--- src/rtl/ctrl_pkg.sv ---
`default_nettype none
// ============================================================================
// Package : ctrl_pkg
// Brief   : Pipeline control-word type, bubble constant, ALU-op and opcode codes.
// Revision: 1.0
// ============================================================================
package ctrl_pkg;

    typedef struct packed {
        logic       regdst;
        logic       alusrc;
        logic [1:0] aluop;
        logic       branch;
        logic       memread;
        logic       memwrite;
        logic       memtoreg;
        logic       regwrite;
    } ctrl_word_t;

    localparam ctrl_word_t CTRL_BUBBLE = '0;

    localparam logic [1:0] ALUOP_ADD   = 2'b00;
    localparam logic [1:0] ALUOP_SUB   = 2'b01;
    localparam logic [1:0] ALUOP_RTYPE = 2'b10;

    localparam logic [5:0] OPC_RTYPE = 6'h00;
    localparam logic [5:0] OPC_LW    = 6'h23;
    localparam logic [5:0] OPC_SW    = 6'h2b;
    localparam logic [5:0] OPC_BEQ   = 6'h04;
    localparam logic [5:0] OPC_J     = 6'h02;

endpackage
`default_nettype wire

--- src/rtl/hazard_detect.sv ---
`default_nettype none
// ============================================================================
// Module  : hazard_detect
// Brief   : Load-use detector; a load in EX whose target feeds the ID operands.
// Revision: 1.0
// ============================================================================
module hazard_detect #(
    parameter int RA_W = 5
) (
    input  logic            ex_memread,
    input  logic [RA_W-1:0] ex_rt,
    input  logic [RA_W-1:0] id_rs,
    input  logic [RA_W-1:0] id_rt,
    output logic            stall
);

    // $0 is never a real dependency, so a load targeting it cannot stall
    assign stall = ex_memread && (ex_rt != '0) && ((ex_rt == id_rs) || (ex_rt == id_rt));

endmodule
`default_nettype wire

--- src/rtl/pipe_ctrl_chain.sv ---
`default_nettype none
// ============================================================================
// Module  : pipe_ctrl_chain
// Brief   : ID/EX, EX/MEM, MEM/WB control registers with load-use stall and
//           branch/jump flush generation for a 5-stage pipeline.
// Revision: 1.0
// ============================================================================
module pipe_ctrl_chain
    import ctrl_pkg::*;
#(
    parameter int RA_W = 5
) (
    input  logic            clk,
    input  logic            rst_n,
    input  logic            id_regdst,
    input  logic            id_alusrc,
    input  logic [1:0]      id_aluop,
    input  logic            id_branch,
    input  logic            id_memread,
    input  logic            id_memwrite,
    input  logic            id_memtoreg,
    input  logic            id_regwrite,
    input  logic            id_jump,
    input  logic [RA_W-1:0] id_rs,
    input  logic [RA_W-1:0] id_rt,
    input  logic [RA_W-1:0] id_rd,
    input  logic            ex_zero,
    output logic            ex_alusrc,
    output logic [1:0]      ex_aluop,
    output logic            ex_regdst,
    output logic            ex_branch,
    output logic            ex_memread,
    output logic            ex_memwrite,
    output logic            ex_memtoreg,
    output logic            ex_regwrite,
    output logic [RA_W-1:0] ex_rt,
    output logic [RA_W-1:0] ex_rd,
    output logic [RA_W-1:0] ex_wreg,
    output logic            mem_memread,
    output logic            mem_memwrite,
    output logic            mem_memtoreg,
    output logic            mem_regwrite,
    output logic [RA_W-1:0] mem_wreg,
    output logic            wb_memtoreg,
    output logic            wb_regwrite,
    output logic [RA_W-1:0] wb_wreg,
    output logic            pc_write,
    output logic            ifid_write,
    output logic            ifid_flush,
    output logic            br_taken
);

    ctrl_word_t      w_id_ctrl;
    ctrl_word_t      r_idex_ctrl;
    logic [RA_W-1:0] r_idex_rt;
    logic [RA_W-1:0] r_idex_rd;
    logic            w_stall;
    logic            w_idex_kill;

    logic            r_exmem_memread;
    logic            r_exmem_memwrite;
    logic            r_exmem_memtoreg;
    logic            r_exmem_regwrite;
    logic [RA_W-1:0] r_exmem_wreg;

    logic            r_memwb_memtoreg;
    logic            r_memwb_regwrite;
    logic [RA_W-1:0] r_memwb_wreg;

    assign w_id_ctrl = '{regdst:   id_regdst,
                         alusrc:   id_alusrc,
                         aluop:    id_aluop,
                         branch:   id_branch,
                         memread:  id_memread,
                         memwrite: id_memwrite,
                         memtoreg: id_memtoreg,
                         regwrite: id_regwrite};

    hazard_detect #(
        .RA_W (RA_W)
    ) u_hazard_detect (
        .ex_memread (r_idex_ctrl.memread),
        .ex_rt      (r_idex_rt),
        .id_rs      (id_rs),
        .id_rt      (id_rt),
        .stall      (w_stall)
    );

    // A taken branch overrides the stall: the stalled instruction is on the wrong path
    assign br_taken    = r_idex_ctrl.branch & ex_zero;
    assign pc_write    = br_taken | ~w_stall;
    assign ifid_write  = br_taken | ~w_stall;
    assign ifid_flush  = br_taken | (id_jump & ~w_stall);
    assign w_idex_kill = br_taken | w_stall;

    always_ff @(posedge clk or negedge rst_n) begin
        if (!rst_n) begin
            r_idex_ctrl <= CTRL_BUBBLE;
            r_idex_rt   <= '0;
            r_idex_rd   <= '0;
        end else if (w_idex_kill) begin
            r_idex_ctrl <= CTRL_BUBBLE;
            r_idex_rt   <= '0;
            r_idex_rd   <= '0;
        end else begin
            r_idex_ctrl <= w_id_ctrl;
            r_idex_rt   <= id_rt;
            r_idex_rd   <= id_rd;
        end
    end

    assign ex_wreg = r_idex_ctrl.regdst ? r_idex_rd : r_idex_rt;

    // Older stages always advance so in-flight instructions retire
    always_ff @(posedge clk or negedge rst_n) begin
        if (!rst_n) begin
            r_exmem_memread  <= 1'b0;
            r_exmem_memwrite <= 1'b0;
            r_exmem_memtoreg <= 1'b0;
            r_exmem_regwrite <= 1'b0;
            r_exmem_wreg     <= '0;
        end else begin
            r_exmem_memread  <= r_idex_ctrl.memread;
            r_exmem_memwrite <= r_idex_ctrl.memwrite;
            r_exmem_memtoreg <= r_idex_ctrl.memtoreg;
            r_exmem_regwrite <= r_idex_ctrl.regwrite;
            r_exmem_wreg     <= ex_wreg;
        end
    end

    always_ff @(posedge clk or negedge rst_n) begin
        if (!rst_n) begin
            r_memwb_memtoreg <= 1'b0;
            r_memwb_regwrite <= 1'b0;
            r_memwb_wreg     <= '0;
        end else begin
            r_memwb_memtoreg <= r_exmem_memtoreg;
            r_memwb_regwrite <= r_exmem_regwrite;
            r_memwb_wreg     <= r_exmem_wreg;
        end
    end

    assign ex_alusrc    = r_idex_ctrl.alusrc;
    assign ex_aluop     = r_idex_ctrl.aluop;
    assign ex_regdst    = r_idex_ctrl.regdst;
    assign ex_branch    = r_idex_ctrl.branch;
    assign ex_memread   = r_idex_ctrl.memread;
    assign ex_memwrite  = r_idex_ctrl.memwrite;
    assign ex_memtoreg  = r_idex_ctrl.memtoreg;
    assign ex_regwrite  = r_idex_ctrl.regwrite;
    assign ex_rt        = r_idex_rt;
    assign ex_rd        = r_idex_rd;

    assign mem_memread  = r_exmem_memread;
    assign mem_memwrite = r_exmem_memwrite;
    assign mem_memtoreg = r_exmem_memtoreg;
    assign mem_regwrite = r_exmem_regwrite;
    assign mem_wreg     = r_exmem_wreg;

    assign wb_memtoreg  = r_memwb_memtoreg;
    assign wb_regwrite  = r_memwb_regwrite;
    assign wb_wreg      = r_memwb_wreg;

endmodule
`default_nettype wire
--- config.mk ---
export PLATFORM = asap7
export DESIGN_NAME = pipe_ctrl_chain
export DESIGN_NICKNAME = d
export VERILOG_FILES = /design/src/rtl/ctrl_pkg.sv /design/src/rtl/hazard_detect.sv /design/src/rtl/pipe_ctrl_chain.sv
export SDC_FILE = /design/constraint.sdc
export NUM_CORES = 1
export LEC_CHECK = 0
export BUFFER_PORTS_ARGS = -buffer_cell BUFx2_ASAP7_75t_R
export CORE_ASPECT_RATIO = 0.6
export CORE_MARGIN = 1.2
export CORE_UTILIZATION = 45
export CORNER = TC
export DETAILED_ROUTE_END_ITERATION = 16
export PLACE_DENSITY = 0.81
export SYNTH_ARGS = -nofsm -noshare
export SYNTH_HDL_FRONTEND = slang
export SYNTH_HIERARCHICAL = 1
export SYNTH_MINIMUM_KEEP_SIZE = 0
export SYNTH_SLANG_ARGS = --single-unit
--- constraint.sdc ---
# times in ps, capacitances in fF
create_clock -name clk -period 350 [get_ports clk]
set_input_delay 52.5 -clock clk [delete_from_list [all_inputs] [get_ports clk]]
set_output_delay 52.5 -clock clk [all_outputs]
set_load 2 [all_outputs]
==> Word level (Yosys, flattened, before mapping) <==
Cells that the tools add are included.
{ "word_totals": {"reg_bits": 35, "input_bits": 28, "out_inout_bits": 44} }
{ "op_classes": {"eq_ne": 2, "muxes": 4, "bitwise_logic": 6, "n_reduce_logical": 4} }
{ "ops": {"columns": ["cell", "count"], "rows": [
  ["$mux W5", 3],
  ["$eq A5 B5 Y1", 2],
  ["$mux W9", 1],
  ["$reduce_bool A5 Y1", 1],
  ["$or A1 B1 Y1", 3],
  ["$and A1 B1 Y1", 2],
  ["$logic_and A1 B1 Y1", 2],
  ["$logic_or A1 B1 Y1", 1],
  ["$not A1 Y1", 1]
]} }

==> Longest topological paths before layout <==
Gate-level depths: netlist of the first run.
{ "logic_depth": {"depth_word": 6, "mapped_depth": 8, "ltp_nobuf": 6} }

==> Cells and area by module <==
Netlist of the first run, hierarchy kept.
{ "modules_own_cells": {"columns": ["module", "n_inst", "cells_each", "area_per_inst_um2", "seq_area_each_um2"], "rows": [
  ["pipe_ctrl_chain", 1, 112, 19.275, 13.268],
  ["hazard_detect", 1, 14, 2.114, 0.000]
]} }

==> Least setup slack after synthesis of the first run <==
Ideal clock, no wire load.
{ "synth_timing": {"path_type": "register to output", "startpoint": "reg r_idex_rt[4] (netlist: ex_rt[4])", "endpoint": "out pc_write", "arrival_ps": 279.0, "setup_slack_ps": 18.5, "path_stages_with_launch": 9, "path_buffers": 2, "cell_sequence": "DFFASRHQNx1 INVx1 XNOR2x1 AND5x1 OA211x2 INVx2 BUFx2 AO21x1 BUFx2"} }
{ "synth_via": {"elab_chain_len": 5, "elab_cells_between_ends": 8, "classes_between": "eq/ne (2); bitwise (2); reduce/logical (4)"} }
{ "synth_lines": {"columns": ["element", "line_no", "source"], "rows": [
  ["from (decl)", "pipe_ctrl_chain.sv:55", "logic [RA_W-1:0] r_idex_rt;"],
  ["from (signal assigned)", "pipe_ctrl_chain.sv:107", "r_idex_rt <= id_rt;"],
  ["$eq A5 B5 Y1 / $reduce_bool A5 Y1 (equally long branches)", "hazard_detect.sv:18", "assign stall = ex_memread && (ex_rt != '0) && ((ex_rt == id_rs) || (ex_rt == id_rt));"],
  ["$logic_or A1 B1 Y1 / $logic_and A1 B1 Y1 (equally long branches)", "hazard_detect.sv:18", null],
  ["$logic_and A1 B1 Y1 (*)", "hazard_detect.sv:18", null],
  ["via w_stall", "pipe_ctrl_chain.sv:57", "logic w_stall;"],
  ["$not A1 Y1 (*)", null, null],
  ["$or A1 B1 Y1 (*)", null, null],
  ["to (decl)", "pipe_ctrl_chain.sv:47", "output logic pc_write,"]
]} }
Mark *: on every way through the listed nets, which the timed path passes. The rest lies on a longest branch.

==> Worst setup path in the final report of the first run <==
{ "layout_timing": {"startpoint": "reg r_idex_rt[3] (netlist: ex_rt[3])", "endpoint": "out ifid_write"} }
{ "layout_via": {"elab_chain_len": 5, "elab_cells_between_ends": 8, "classes_between": "eq/ne (2); bitwise (2); reduce/logical (4)"} }
{ "layout_lines": {"columns": ["element", "line_no", "source"], "rows": [
  ["$eq A5 B5 Y1 / $reduce_bool A5 Y1 (equally long branches)", "hazard_detect.sv:18", null],
  ["$logic_or A1 B1 Y1 / $logic_and A1 B1 Y1 (equally long branches)", "hazard_detect.sv:18", null],
  ["$logic_and A1 B1 Y1 (*)", "hazard_detect.sv:18", null],
  ["via w_stall", "pipe_ctrl_chain.sv:57", null],
  ["$not A1 Y1 (*)", "pipe_ctrl_chain.sv:92", "assign ifid_write = br_taken | ~w_stall;"],
  ["$or A1 B1 Y1 (*)", "pipe_ctrl_chain.sv:92", null],
  ["to (decl)", "pipe_ctrl_chain.sv:48", "output logic ifid_write,"]
]} }
Marked as above.

==> results.md, run 1 <==
* Largest net degree at the start of global routing at 36
* Setup violations, final at 0
* First-pass GRT wire length at 717 um
* Synth warn at 33
* Worst hold margin at 21.5 ps
* Clock power frac at 28.7%
* Sw frac at 31.0%
* Placement Cell Area at 28.6 um^2
* Sink Count at 35
* Required time worst endpoint at 298 ps
* Top cell type's share of synthesized area at 62.0%
* Syn avg cell area at 0.170 um^2
* Net Switching at 0.0000796 W
* Fin area at 30.3 um^2
* Worst Setup End Kind: output pin
* RSZ-0062 raised after global routing: true
* Fin. Hold Viols at 0
* Cell Int Power at 0.000177 W
* Tot GR Track Use at 6.62%
* Period utilisation layout at 99.3%
* Pwr dens at 8480 nW/um^2
* Pre-antenna DRT Iters at 3
* CP arrival at 295 ps
* Die X at 11.3 um
* RD Place Congestion at 0.560
* Leakage at 19.2 nW
* Share of layout cells above drive strength 1 at 54.7%
* Cell area after synthesis at 21.4 um^2
* Die Area at 87.5 um^2
* Critical Path Source: ex_rt[3]
* Combinational share of power at 27.7%
* FILL cells at 237
* FMAX at 2.88 GHz
* Worst Tran Pin Value at 148 ps
* PortBufs at 71
* Tmin final at 348 ps
* Worst r2r src: ex_rt[0]
* Max IR drop VDD at 2850 uV
* Fin. max-slew vios at 0
* Worst skew pair latency at 52 ps
* Maxcap violations at 0
* CTS H-Tree Depth at 2
* Vias at 1,530
* Max clock buf depth at 2
* Avg WL per Cell at 1.61 um
* Worst hold path class: primary input to async pin
* Wl on M2 at 154 um
* Total routed wirelength at 452 um
* Starting Density at 47.1%
* NumNets Final at 270
* Via/cell ratio at 5.44
* Clk root buf: BUFx2
* Diodes inserted at 0
* Chip height at 7.74 um
* Number of routed nets with antenna violations at 0
* Area delta synth->final at 41.5%
* Core area at 45.4 um^2
* CTS clk-pin slew, worst paths at 33 ps
* Most frequent cells in the layout: BUFx2 (73), DFFASRHQNx1 (35), TIEHIx1 (35)
* Mapped Cells at 126
* I/O pins at 72
* Worst Setup Path Type: flip-flop to output pin
* Vias in the first global route at 1,528
* Slew headroom at 53.7%
* GR Overflow Total at 0
* M4 wire len at 74 um
* Hpwl dp at 353 um
* Distinct cells, synth at 19
* Critical-path maximum fanout at 4
* Final Skew at 4.48 ps
* TritonCTS clock tree: built
* Post-route DRC at 0
* Hold Buf Count CTS at 0
* Setup TNS at 0 ps
* Final cell utilization of the core at 66.6%
* Cell Rows at 19
* DR iter-0 viols at 47
* Top post-synthesis cells by area: DFFASRHQNx1 (62%), OA211x2 (11%), INVx1 (7.0%)
* CTS buffer count at 5
* Share of the yosys chip area belonging to registers at 62.0%
* Critical path startpoint category: flip-flop
* Yosys reg bits at 35
* Commonest non-fill, non-tap cell in the layout: BUFx2
* Flop pwr share at 43.6%
* Outcome: completed
* Synth area leader: DFFASRHQNx1
* M3 WL at 192 um
-- power groups by stage --
stage | Clock, W | Sequential (W) | Combinational [W]
2_1_floorplan | 0 | 0.000113 | 0.0000425
3_5_place_dp | 0 | 0.000115 | 0.0000672
6_report | 0.0000736 | 0.000112 | 0.0000711
4_1_cts | 0.0000750 | 0.000112 | 0.0000697
5_1_grt | 0.0000786 | 0.000113 | 0.0000752
3_3_place_gp | 0 | 0.000115 | 0.0000668
-- path summary, 6_finish.rpt --
path	cells past startpoint	endpoint	slack, ps
worst min-delay path	1	wb_wreg[0]	22
max in group asynchronous	1	ex_aluop[0]	294
worst max register to register	8	ex_rt[2]	56
worst min register to register	1	wb_wreg[2]	46
worst max-delay path	7	ifid_write	2
min in group clk	2	ex_memread	30
-- what timing repair did --
item,in CTS,in global routing
resized for setup,4,4
pin swaps,0,7
setup endpoints to repair,3,3
endpoints found under the hold margin,0,0
setup buffers,5,4
-- critical path: stages, from the launching register on --
cell and delay [ps]:
DFFASRHQNx1 70, INVx2 17, XNOR2x2 31, AND5x1 40, OA211x2 29, INVx2 9
AO21x1 26, BUFx3 22
-- registers in the layout, indices dropped and copies added, names as in the netlist, 2 cells and up --
name and count:
wb_wreg 5, ex_aluop 2, ex_rd 5, mem_wreg 5
ex_rt 5
-- cells in the mapped netlist, drive strengths merged --
cell,number
DFFASRHQN,35
BUF,7
AND2,1
OR5,1
AO21,1
OA211,20
AND5,2
OA21,5
XNOR2,10
AO22,1
NAND2,5
TIEHI,1
INV,37
-- layout make-up --
class                      count  area (um^2)  share of cell area (%)
clock buffer                   7        0.714                    2.36
clock inverter                 1       0.0875                   0.289
tie                           35         1.53                    5.06
tap                           38         1.11                    3.66
inverter                      37         1.79                    5.92
timing repair buffer          82         6.18                    20.4
sequential                    35         13.3                    43.8
multi-input combinational     46         5.58                    18.4
-- cells by family after synthesis --
| group | Yosys count | share of synthesized area [%] |
|---|---|---|
| and+or+nand+nor | 9 | 4.16 |
| other | 1 | 0.204 |
| xor gates and xnor gates | 10 | 7.63 |
| AOI/OAI and AO/OA | 27 | 14.3 |
| buffers and inverters | 44 | 11.7 |
| DFF | 35 | 62.0 |
-- metal layers --
layer  global-route usage [%]  vias to the layer above  share of wire [%]
M6                          0                        0                  0
M2                       13.5                      791                 34
M1                          -                      583                  -
M5                       2.53                        0                6.6
M4                       4.87                       38                 16
M7                          0                        -                  0
M3                       12.0                      118                 42
-- metrics by stage --
| stage | setup WS, ps | std cells | power (W) |
|---|---|---|---|
| floorplan | 18.5 | 160 | 0.000156 |
| global placement | 57.1 | 264 | 0.000181 |
| detailed placement | 50.3 | 264 | 0.000182 |
| CTS | 0.527 | 277 | 0.000257 |
| global route | -6.54 | 281 | 0.000266 |
| finish | 2.43 | 281 | 0.000257 |
(Power assumes the default switching activity.)
==> run 2, diff against run 1 <==
--- a/config.mk
+++ b/config.mk
@@ -8,10 +8,10 @@
 export BUFFER_PORTS_ARGS = -buffer_cell BUFx2_ASAP7_75t_R
 export CORE_ASPECT_RATIO = 0.6
 export CORE_MARGIN = 1.2
-export CORE_UTILIZATION = 45
+export CORE_UTILIZATION = 48
 export CORNER = TC
 export DETAILED_ROUTE_END_ITERATION = 16
-export PLACE_DENSITY = 0.81
+export PLACE_DENSITY = 0.85
 export SYNTH_ARGS = -nofsm -noshare
 export SYNTH_HDL_FRONTEND = slang
 export SYNTH_HIERARCHICAL = 1
==> results.md, run 2 (same netlist as run 1, synthesis figures left out) <==
* Outcome: completed
* Fin. max-slew vios at 0
* Worst hold margin at 17.6 ps
* RD Place Congestion at 0.531
* Max clock buf depth at 2
* Critical path startpoint category: flip-flop
* Commonest non-fill, non-tap cell in the layout: BUFx2
* Slowest stage delay, CP at 71 ps
* Sink Count at 35
* Hpwl dp at 369 um
* Post-route DRC at 0
* Worst skew pair latency at 52 ps
* Number of routed nets with antenna violations at 0
* Max IR drop VDD at 2610 uV
* Core area at 41.5 um^2
* CP arrival at 296 ps
* FILL cells at 235
* CTS buffer count at 5
* Critical path buffer and inverter count at 3
* Most frequent CP cell: INVx2
* CTS clk-pin slew, worst paths at 33 ps
* Cells along the critical path: INVx2 > XNOR2x1 > AND5x1 > OA211x2 > INVx2 > AO21x1 > BUFx3
* Crit-path leading delay family: flip-flops
* DR iter-0 viols at 49
* Worst hold path class: primary input to async pin
* Placed insts at 262
* Share of layout cells above drive strength 1 at 54.0%
* Leakage at 18.6 nW
* Worst Setup End Kind: output pin
* Hold Buf Count CTS at 0
* FMAX at 2.87 GHz
* RSZ-0062 raised after global routing: true
* Via/cell ratio at 5.70
* Slew headroom at 50.9%
* NumNets Final at 266
* Worst Tran Pin Value at 157 ps
* Wl on M2 at 158 um
* Clk root buf: BUFx2
* First-pass GRT wire length at 758 um
* Tot GR Track Use at 7.27%
* Critical-path maximum fanout at 4
* Chip height at 7.57 um
* Vias in the first global route at 1,611
* Tmin final at 349 ps
* Diodes inserted at 0
* Fin. Hold Viols at 0
* TritonCTS clock tree: built
* Period utilisation layout at 99.7%
* Most frequent cells in the layout: BUFx2 (74), DFFASRHQNx1 (35), TIEHIx1 (35)
* GR Overflow Total at 0
* Layout Cells excl Fill at 275
* CTS H-Tree Depth at 2
* Maxcap violations at 0
* Area delta synth->final at 39.3%
* M3 WL at 214 um
* Avg WL per Cell at 1.71 um
* Final Skew at 4.54 ps
* PortBufs at 71
* I/O pins at 72
* Required time worst endpoint at 298 ps
* Largest net degree at the start of global routing at 36
* M4 wire len at 65 um
* Die X at 11.0 um
* Setup violations, final at 0
* Pre-antenna DRT Iters at 4
* Die Area at 83.4 um^2
* Vias at 1,568
* Pwr dens at 8460 nW/um^2
* Worst Setup Path Type: flip-flop to output pin
* Slowest CP cell: DFFASRHQNx1
* Total routed wirelength at 470 um
* Cell Rows at 18
* Starting Density at 51.6%
==> run 2: cell count changes in the layout (fill, tap and decap cells not counted) <==
cell / change
BUFx3: -4
BUFx8: -2
BUFx10: +1
BUFx2: +1
==> run 2: worst reg2reg max path, stage delays in order (launching register included) <==
cell         delay (ps)
DFFASRHQNx1          71
INVx2                21
XNOR2x2              40
AND5x1               21
OA211x2              33
INVx2                11
BUFx3                30
OA211x2              33
==> run 2: routing by layer <==
metal  global-route usage, %  vias to the layer above  share of wire (%)
M7                         0                        -                  0
M6                         0                        0                  0
M5                      3.83                        0                6.6
M4                      4.66                       38                 14
M3                      13.3                      129                 46
M2                      14.4                      825                 34
M1                         -                      576                  -
==> run 2: final timing paths <==
path	from	to	slack, ps	cells past startpoint
worst max register to register	ex_rt[3]	ex_regdst	73	7
worst min-delay path	rst_n	wb_wreg[1]	18	1
worst min register to register	mem_memtoreg	wb_memtoreg	43	1
worst max-delay path	ex_rt[4]	ifid_write	1	7
min in group clk	id_rd[0]	ex_rd[0]	30	2
max in group asynchronous	rst_n	ex_memread	291	1
==> run 2: layout make-up <==
class	instances	area [um^2]	share of cell area (%)
Sequential cell	35	13.3	44.5
Timing Repair Buffer	78	5.83	19.6
Multi-Input combinational cell	46	5.58	18.7
Inverter	37	1.79	6.02
Tie cell	35	1.53	5.14
Tap cell	36	1.05	3.52
Clock buffer	7	0.642	2.15
Clock inverter	1	0.0875	0.294
==> run 2: metrics by stage <==
stage	cell area [um^2]	setup WS, ps	total power [W]	utilization, %	setup TNS, ps
2_1_floorplan	22.9	18.5	0.000156	-	0
3_3_place_gp	28.5	54.5	0.000181	68.7	0
3_5_place_dp	28.5	53.0	0.000182	68.7	0
4_1_cts	29.8	0.568	0.000253	71.8	0
5_1_grt	29.8	-12.3	0.000262	71.8	-36.7
6_report	29.8	1.16	0.000252	71.8	0
==> run 2: repair_timing <==
| item | in CTS | in global routing |
|---|---|---|
| pin swaps | 1 | 3 |
| setup buffers | 5 | 0 |
| endpoints found under the setup margin | 3 | 3 |
| resized for setup | 6 | 2 |
==> run 2: power by group <==
part           total [W]  internal [W]  switching (W)
registers       0.000112      0.000106     0.00000551
clock network  0.0000702     0.0000306      0.0000396
logic          0.0000699     0.0000344      0.0000356
total           0.000252      0.000171      0.0000807
